--- config.mk ---
export PLATFORM = asap7
export DESIGN_NAME = bcd_para_binario
export DESIGN_NICKNAME = d
export VERILOG_FILES = /design/src/rtl/bcd_para_binario.sv
export SDC_FILE = /design/constraint.sdc
export NUM_CORES = 1
export LEC_CHECK = 0
export CAP_MARGIN = 15
export CORE_ASPECT_RATIO = 0.8
export CORE_UTILIZATION = 56
export CORNER = TC
export DETAILED_ROUTE_END_ITERATION = 10
export DONT_BUFFER_PORTS = 1
export GPL_ROUTABILITY_DRIVEN = 0
export GPL_TIMING_DRIVEN = 0
export PLACE_DENSITY = 0.85
export RECOVER_POWER = 50
export SYNTH_ARGS = -nofsm -noshare
export SYNTH_HDL_FRONTEND = slang
export SYNTH_SLANG_ARGS = --single-unit
export TNS_END_PERCENT = 30
--- constraint.sdc ---
# times in ps, capacitances in fF
create_clock -name clock -period 550 [get_ports clock]
set_input_delay 55 -clock clock [delete_from_list [all_inputs] [get_ports clock]]
set_output_delay 55 -clock clock [all_outputs]
set_load 0.5 [all_outputs]
--- src/rtl/bcd_para_binario.sv ---
// Sequential BCD-to-binary converter: four BCD digits plus sign become a 32-bit
// two's-complement word using reverse double-dabble, one shift per clock.
module bcd_para_binario (
    input  logic        clock,
    input  logic        reset,
    input  logic        start,
    input  logic        sinal,
    input  logic [3:0]  milhar,
    input  logic [3:0]  centena,
    input  logic [3:0]  dezena,
    input  logic [3:0]  unidade,
    output logic [31:0] numero,
    output logic        pronto,
    output logic        ocupado,
    output logic        erro
);

    typedef enum logic [1:0] {
        OCIOSO   = 2'd0,
        CONVERTE = 2'd1,
        SINAL    = 2'd2
    } estado_t;

    estado_t     estado, estado_next;
    logic [15:0] bcd, bcd_next;
    logic [15:0] bin, bin_next;
    logic [4:0]  cont, cont_next;
    logic        sinal_r, sinal_r_next;
    logic [31:0] numero_next;
    logic        pronto_next;
    logic        erro_next;

    logic        digitos_validos;
    logic [31:0] deslocado;
    logic [15:0] bcd_ajustado;
    logic [31:0] magnitude;

    // After a right shift a nibble >= 8 means a "10" crossed into it; subtracting 3 undoes the carry weighting.
    function automatic logic [3:0] ajusta(input logic [3:0] n);
        return (n >= 4'd8) ? (n - 4'd3) : n;
    endfunction

    assign digitos_validos = (milhar <= 4'd9) && (centena <= 4'd9) &&
                             (dezena <= 4'd9) && (unidade <= 4'd9);

    assign deslocado    = {bcd, bin} >> 1;
    assign bcd_ajustado = {ajusta(deslocado[31:28]), ajusta(deslocado[27:24]),
                           ajusta(deslocado[23:20]), ajusta(deslocado[19:16])};
    assign magnitude    = {16'd0, bin};

    always_comb begin
        estado_next  = estado;
        bcd_next     = bcd;
        bin_next     = bin;
        cont_next    = cont;
        sinal_r_next = sinal_r;
        numero_next  = numero;
        erro_next    = erro;
        pronto_next  = 1'b0;

        unique case (estado)
            OCIOSO: begin
                if (start) begin
                    if (digitos_validos) begin
                        bcd_next     = {milhar, centena, dezena, unidade};
                        bin_next     = 16'd0;
                        cont_next    = 5'd0;
                        sinal_r_next = sinal;
                        erro_next    = 1'b0;
                        estado_next  = CONVERTE;
                    end else begin
                        numero_next = 32'd0;
                        erro_next   = 1'b1;
                        pronto_next = 1'b1;
                    end
                end
            end
            CONVERTE: begin
                bcd_next  = bcd_ajustado;
                bin_next  = deslocado[15:0];
                cont_next = cont + 5'd1;
                if (cont == 5'd15) begin
                    estado_next = SINAL;
                end
            end
            SINAL: begin
                numero_next = sinal_r ? (32'd0 - magnitude) : magnitude;
                pronto_next = 1'b1;
                estado_next = OCIOSO;
            end
            default: begin
                estado_next = OCIOSO;
            end
        endcase
    end

    always_ff @(posedge clock) begin
        if (reset) begin
            estado  <= OCIOSO;
            bcd     <= 16'd0;
            bin     <= 16'd0;
            cont    <= 5'd0;
            sinal_r <= 1'b0;
            numero  <= 32'd0;
            pronto  <= 1'b0;
            erro    <= 1'b0;
        end else begin
            estado  <= estado_next;
            bcd     <= bcd_next;
            bin     <= bin_next;
            cont    <= cont_next;
            sinal_r <= sinal_r_next;
            numero  <= numero_next;
            pronto  <= pronto_next;
            erro    <= erro_next;
        end
    end

    assign ocupado = (estado != OCIOSO);

endmodule

; Word level (Yosys, flattened, before mapping)
; Index checks and enable logic that the tools add are counted.
[classes]
n_eq_ne = 7
n_addsub = 6
mux = 24
n_lt_le_gt_ge = 8
reduce_logical = 12
[op_table]
columns = cell, count
row1 = $mux 32, 3
row2 = $mux 16, 4
row3 = $pmux 16 s2, 2
row4 = $pmux 32 s2, 1
row5 = $sub 1x16->17 const A, 1
row6 = $le 4x4->1 const B, 4
row7 = $mux 4, 4
row8 = $ge 4x4->1 const B, 3
row9 = $reduce_and 3->1, 4
row10 = $sub 4x2->4 const B, 3
row11 = $mux 5, 2
row12 = $pmux 5 s2, 1
row13 = $ne 2x2->1 const B, 4
row14 = $mux 2, 3
row15 = $reduce_bool 2->1, 3
row16 = $add 5x1->5 const B, 1
row17 = $eq 5x4->1 const B, 1
row18 = $ge 3x4->1 const B, 1
row19 = $pmux 2 s2, 1
row20 = $sub 3x2->4 const B, 1
row21 = $logic_and 1x1->1, 3
row22 = $eq 2x1->1 const B, 1
row23 = $eq 2x2->1 const B, 1
row24 = $logic_not 2->1, 1
row25 = other kinds (3), 4
[word_totals]
wordCells = 65
input_bits = 20
reg_bits = 74
output_inout_bits = 35

; Longest topological paths before layout
[logic_depth]
word_depth = 7
depth_mapped = 8

; Worst setup path before layout
; Ideal clock, no wire load.
[synth_timing]
path_type = register to register
startpoint = register bin[2]
endpoint = register numero[9]
t_arrival_ps = 228.6
path_buffers = 0
stages_incl_launch_ff = 6
path_slack_ps = 299.8
setup_time_ps = 21.6
period_less_slack_ps = 250.2
required_time_ps = 528.4
cell_sequence = DFFHQNx1 -> AND4x2 -> AND4x2 -> AO21x1 -> XNOR2x2 -> OAI22x1
[synth_between]
elab_chain_cells = 3
[synth_lines]
columns = item, line_no
row1 = "start, declared", 26  ; logic [15:0] bin, bin_next;
row2 = "start signal, assigned", 110  ; bin <= bin_next;
row3 = $sub 1x16->17, 87  ; numero_next = sinal_r ? (32'd0 - magnitude) : magnitude;
row4 = $mux 32, 87
row5 = $pmux 32 s2, 61  ; unique case (estado)
row6 = "end signal, assigned", 113  ; numero <= numero_next;
row7 = "end, declared", 12  ; output logic [31:0] numero,
; Every way passes these cells.
; A chain may end at the register's enable or synchronous reset.

; Worst setup path in the final report
[layout_timing]
startpoint = register estado[1]
endpoint = register cont[3]
[layout_between]
elab_chain_cells = 3
elab_cells_between_ends = 7
classes_between = eq/ne: 3 / mux: 1 / reduce/logical: 3
[layout_lines]
columns = item, line_no
row1 = "start, declared", 24  ; estado_t estado, estado_next;
row2 = "start signal, assigned", 108  ; estado <= estado_next;
row3 = $eq 2x1->1 / $logic_not 2->1 (equally long branches), 61
row4 = $reduce_bool 2->1 (no line) / $ne 2x2->1 (equally long branches), n/a
row5 = $reduce_and 3->1 (no line), n/a
row6 = "end signal, assigned", 111  ; cont <= cont_next;
row7 = "end, declared", 27  ; logic [4:0] cont, cont_next;
; Several ways; a longest one is shown, not always the timed one.

==> impl_metrics.prom <==
# TYPE chip_impl_metric gauge
chip_impl_metric{name="coreArea",unit="sq um"} 78.6
chip_impl_info{name="hold_path.class",value="in -> reg"} 1
chip_impl_info{name="ys_dominant_reg_cell",value="DFFHQNx1_ASAP7_75t_R"} 1
chip_impl_info{name="critical_path.reg2reg.endpoint",value="cont[3]$_SDFFE_PP0P_"} 1
chip_impl_metric{name="final_cell_area",unit="sq um"} 48.6
chip_impl_metric{name="num-nets-final",unit=""} 356
chip_impl_metric{name="r2r.worst_path.cells",unit=""} 6
chip_impl_info{name="worst_hold_endpoint",value="bcd[15]$_SDFFE_PP0P_"} 1
chip_impl_metric{name="placement_rows",unit=""} 29
chip_impl_metric{name="antenna_cells_inserted",unit=""} 0
chip_impl_metric{name="cts_sinks",unit=""} 59
chip_impl_metric{name="synth_area_per_cell",unit="sq um"} 0.142
chip_impl_metric{name="dp_hpwl",unit="microns"} 583
chip_impl_metric{name="routed_wire_length_per_instance",unit="microns"} 1.97
chip_impl_metric{name="max-vdd-ir-drop",unit="V"} 0.00185
chip_impl_metric{name="synthDistinctLibCells",unit=""} 32
chip_impl_metric{name="post-route-min-period",unit="ps"} 324
chip_impl_info{name="worst-setup-path-type",value="reg -> reg"} 1
chip_impl_metric{name="route.antenna.remaining_nets",unit=""} 0
chip_impl_metric{name="die_h",unit="microns"} 10.1
chip_impl_info{name="critical_path.endpoint_type",value="flip-flop"} 1
chip_impl_metric{name="area_growth",unit="%"} 6.72
chip_impl_metric{name="critPathRequiredTime",unit="ps"} 607
chip_impl_metric{name="p_leak",unit="nW"} 45.0
chip_impl_metric{name="grt.total_usage",unit=""} 0.0826
chip_impl_info{name="worstReg2RegStart",value="estado[1]$_SDFFE_PP0P_"} 1
chip_impl_metric{name="final_min_period_over_clock_period",unit=""} 0.589
chip_impl_metric{name="drv.max_cap_violation_count",unit=""} 0
chip_impl_metric{name="yosysWarnings",unit=""} 1
chip_impl_metric{name="die_area",unit="sq um"} 122
chip_impl_metric{name="number_of_global_route_vias_before_repair",unit=""} 2754
chip_impl_metric{name="fin_setup_tns",unit="ps"} 0
chip_impl_info{name="clock_tree.root_cell",value="BUFx2_ASAP7_75t_R"} 1
chip_impl_metric{name="whs_path_depth",unit=""} 3
chip_impl_info{name="tritoncts_clock_tree",value="built"} 1
chip_impl_metric{name="synth.net_count",unit=""} 342
chip_impl_metric{name="die_x",unit="microns"} 12.1
chip_impl_metric{name="cell_pwr_density",unit="nW/um^2"} 5470
chip_impl_metric{name="drt-initial-drc-count",unit=""} 31
chip_impl_metric{name="first_pass_iters",unit=""} 3
chip_impl_metric{name="postSynthRegisterBits",unit=""} 59
chip_impl_metric{name="cts_made_buffers",unit=""} 9
chip_impl_info{name="hp-start",value="milhar[3]"} 1
chip_impl_metric{name="cp_max_fo",unit=""} 10
chip_impl_metric{name="pin_count_of_the_biggest_net_entering_global_routing",unit=""} 17
chip_impl_metric{name="relSlewSlack",unit=""} 0.722
chip_impl_info{name="result_of_the_run",value="complete, no violations"} 1
chip_impl_metric{name="routed-via-count",unit=""} 2938
chip_impl_metric{name="final-max-slew-violation-count",unit=""} 0
chip_impl_metric{name="start_util",unit=""} 0.580
chip_impl_metric{name="clock-skew-final",unit="ps"} 6.27
chip_impl_metric{name="worst-slew-pin-transition",unit="ps"} 88.8
chip_impl_metric{name="hold_viol_final",unit=""} 0
chip_impl_metric{name="yosysSeqAreaShare",unit=""} 0.377
chip_impl_metric{name="clock_latency_at_the_later_pin_of_the_worst_skew_pair",unit="ps"} 63
chip_impl_metric{name="detailed_place.area",unit="sq um"} 47.3
chip_impl_metric{name="fmax",unit="MHz"} 3090
chip_impl_info{name="rsz_0062_raised_after_global_routing",value="false"} 1
chip_impl_metric{name="detail_route.drc_violations",unit=""} 0
chip_impl_metric{name="total_power",unit="mW"} 0.266
chip_impl_metric{name="overflow",unit=""} 0
chip_impl_metric{name="post-cts-setup-buffers",unit=""} 0
chip_impl_metric{name="ioPinCount",unit=""} 55
chip_impl_metric{name="layout-drive-gt1-share",unit=""} 0.352
chip_impl_metric{name="global_route_wire_length_before_repair",unit="mm"} 1.30
chip_impl_metric{name="htree_levels",unit=""} 3
chip_impl_metric{name="syn_area",unit="sq um"} 45.6
chip_impl_metric{name="via_per_inst",unit=""} 7.36
chip_impl_metric{name="max-clock-path-buffers",unit=""} 2
chip_impl_metric{name="path_clk_slew",unit="ps"} 32
chip_impl_metric{name="synthArstFlopShare",unit=""} 0
chip_impl_metric{name="drt_wl_total",unit="microns"} 787
chip_impl_metric{name="cp_data_arrival_time",unit="ps"} 381
chip_impl_metric{name="port_buffers",unit=""} 0
chip_impl_info{name="worstSetupStartpointType",value="flip-flop"} 1
chip_impl_metric{name="fillerInstances",unit=""} 395
chip_impl_metric{name="post_synth_inst_count",unit=""} 322
chip_impl_metric{name="ff2ff_setup_slack",unit="ps"} 226
chip_impl_metric{name="setup_violations",unit=""} 0
==> per-layer routing <==
layer / up-vias / GRT usage / routed length, microns
M6: 0 / 0 / 0
M1: 1142 / - / -
M2: 1603 / 0.193 / 330
M4: 35 / 0.0391 / 71
M5: 0 / 0.0245 / 32
M7: - / 0 / 0
M3: 158 / 0.148 / 353
==> cell usage after synthesis, types with 6 or more instances <==
cell,count,area (sq um)
DFFHQNx1_ASAP7_75t_R,59,17.2
OAI22x1_ASAP7_75t_R,32,4.67
INVx1_ASAP7_75t_R,27,1.18
BUFx2_ASAP7_75t_R,26,1.90
AO21x1_ASAP7_75t_R,22,1.92
XNOR2x2_ASAP7_75t_R,18,2.89
NAND2x1_ASAP7_75t_R,17,1.49
OA211x2_ASAP7_75t_R,15,1.75
AND3x1_ASAP7_75t_R,13,1.14
OR3x1_ASAP7_75t_R,13,1.14
AOI211x1_ASAP7_75t_R,12,2.10
OAI21x1_ASAP7_75t_R,11,1.28
OA21x2_ASAP7_75t_R,10,1.02
OR2x2_ASAP7_75t_R,7,0.612
AND2x2_ASAP7_75t_R,6,0.525
==> how the worst max path moves through the flow <==
stage / start / end / slack [ps] / cells after the start
floorplan: bin[2]$_SDFFE_PP0P_ / numero[9]$_SDFFE_PP0P_ / 300 / 5
global placement: bin[0]$_SDFFE_PP0P_ / numero[9]$_SDFFE_PP0P_ / 287 / 5
detailed placement: bin[0]$_SDFFE_PP0P_ / numero[9]$_SDFFE_PP0P_ / 284 / 5
CTS: bin[0]$_SDFFE_PP0P_ / numero[9]$_SDFFE_PP0P_ / 279 / 5
global route: estado[0]$_SDFFE_PP0P_ / bin[5]$_SDFFE_PP0P_ / 218 / 8
finish: estado[1]$_SDFFE_PP0P_ / cont[3]$_SDFFE_PP0P_ / 226 / 6
==> cells in the final DEF, fill, tap and decap left out, types with 3 or more instances in the layout <==
cell                  instances
OR3x1_ASAP7_75t_R            13
AND2x2_ASAP7_75t_R            7
OAI21x1_ASAP7_75t_R          11
AND3x1_ASAP7_75t_R           13
AO21x1_ASAP7_75t_R           22
XNOR2x2_ASAP7_75t_R          18
AOI211x1_ASAP7_75t_R         12
BUFx2_ASAP7_75t_R            44
BUFx10_ASAP7_75t_R            4
BUFx12f_ASAP7_75t_R           3
OA21x2_ASAP7_75t_R           10
NAND2x1_ASAP7_75t_R          17
OAI22x1_ASAP7_75t_R          32
OA211x2_ASAP7_75t_R          15
NOR2x1_ASAP7_75t_R            6
DFFHQNx1_ASAP7_75t_R         59
OR2x2_ASAP7_75t_R             7
AND4x1_ASAP7_75t_R            3
INVx1_ASAP7_75t_R            28
XOR2x2_ASAP7_75t_R            4
==> through the flow <==
step | hold WS [ps] | worst slack (ps) | utilization | instances
floorplan | 49.8 | 300 | - | 322
global placement | 51.5 | 287 | 0.601 | 380
detailed placement | 51.6 | 284 | 0.601 | 380
CTS | 1.78 | 279 | 0.624 | 397
global route | 7.20 | 218 | 0.618 | 399
finish | 11.6 | 226 | 0.618 | 399
==> registers in the layout, indices dropped and copies added (netlist names) <==
register	flops
numero	17
sinal_r	1
bin	16
erro	1
pronto	1
cont	5
bcd	16
estado	2
==> report_power, final <==
| part | switching [mW] | total (mW) | leakage [nW] | internal (mW) |
|---|---|---|---|---|
| Combinational | 0.0153 | 0.0305 | 29.8 | 0.0152 |
| Clock | 0.0475 | 0.100 | 2.17 | 0.0527 |
| Sequential | 0.00437 | 0.135 | 13.0 | 0.131 |
| Total | 0.0672 | 0.266 | 45.0 | 0.199 |
==> logic make-up (layout without fill, tap and decap cells) <==
family	after synthesis	after routing	synth area share
AND/OR/NAND/NOR	70	70	0.144
XOR/XNOR	22	22	0.0774
buffers and inverters	65	84	0.109
AO/OA/AOI/OAI	106	106	0.291
flip-flops	59	59	0.377
==> what timing repair did <==
item | CTS | global route
gates resized for setup | 0 | 0
endpoints found under the setup margin | 0 | 0
endpoints found under the hold margin | 1 | 2
hold buffers | 1 | 2
==> area by class of cell <==
type	count	area (sq um)	area share
sequential	59	17.2	0.354
inverter	28	1.22	0.0252
multi-input combinational	198	23.1	0.475
timing repair buffer	3	0.219	0.00450
buffer	37	3.46	0.0710
tap	58	1.69	0.0348
clock inverter	1	0.102	0.00210
clock buffer	15	1.66	0.0342
==> worst max-delay path, cell delays in order (launching register included) <==
cell and delay, ps:
DFFHQNx1_ASAP7_75t_R 53, BUFx2_ASAP7_75t_R 31, AND2x2_ASAP7_75t_R 27, AND5x1_ASAP7_75t_R 65, BUFx2_ASAP7_75t_R 50, NOR2x1_ASAP7_75t_R 45
OA211x2_ASAP7_75t_R 44
Note: power is estimated with default switching activity, not from simulation.
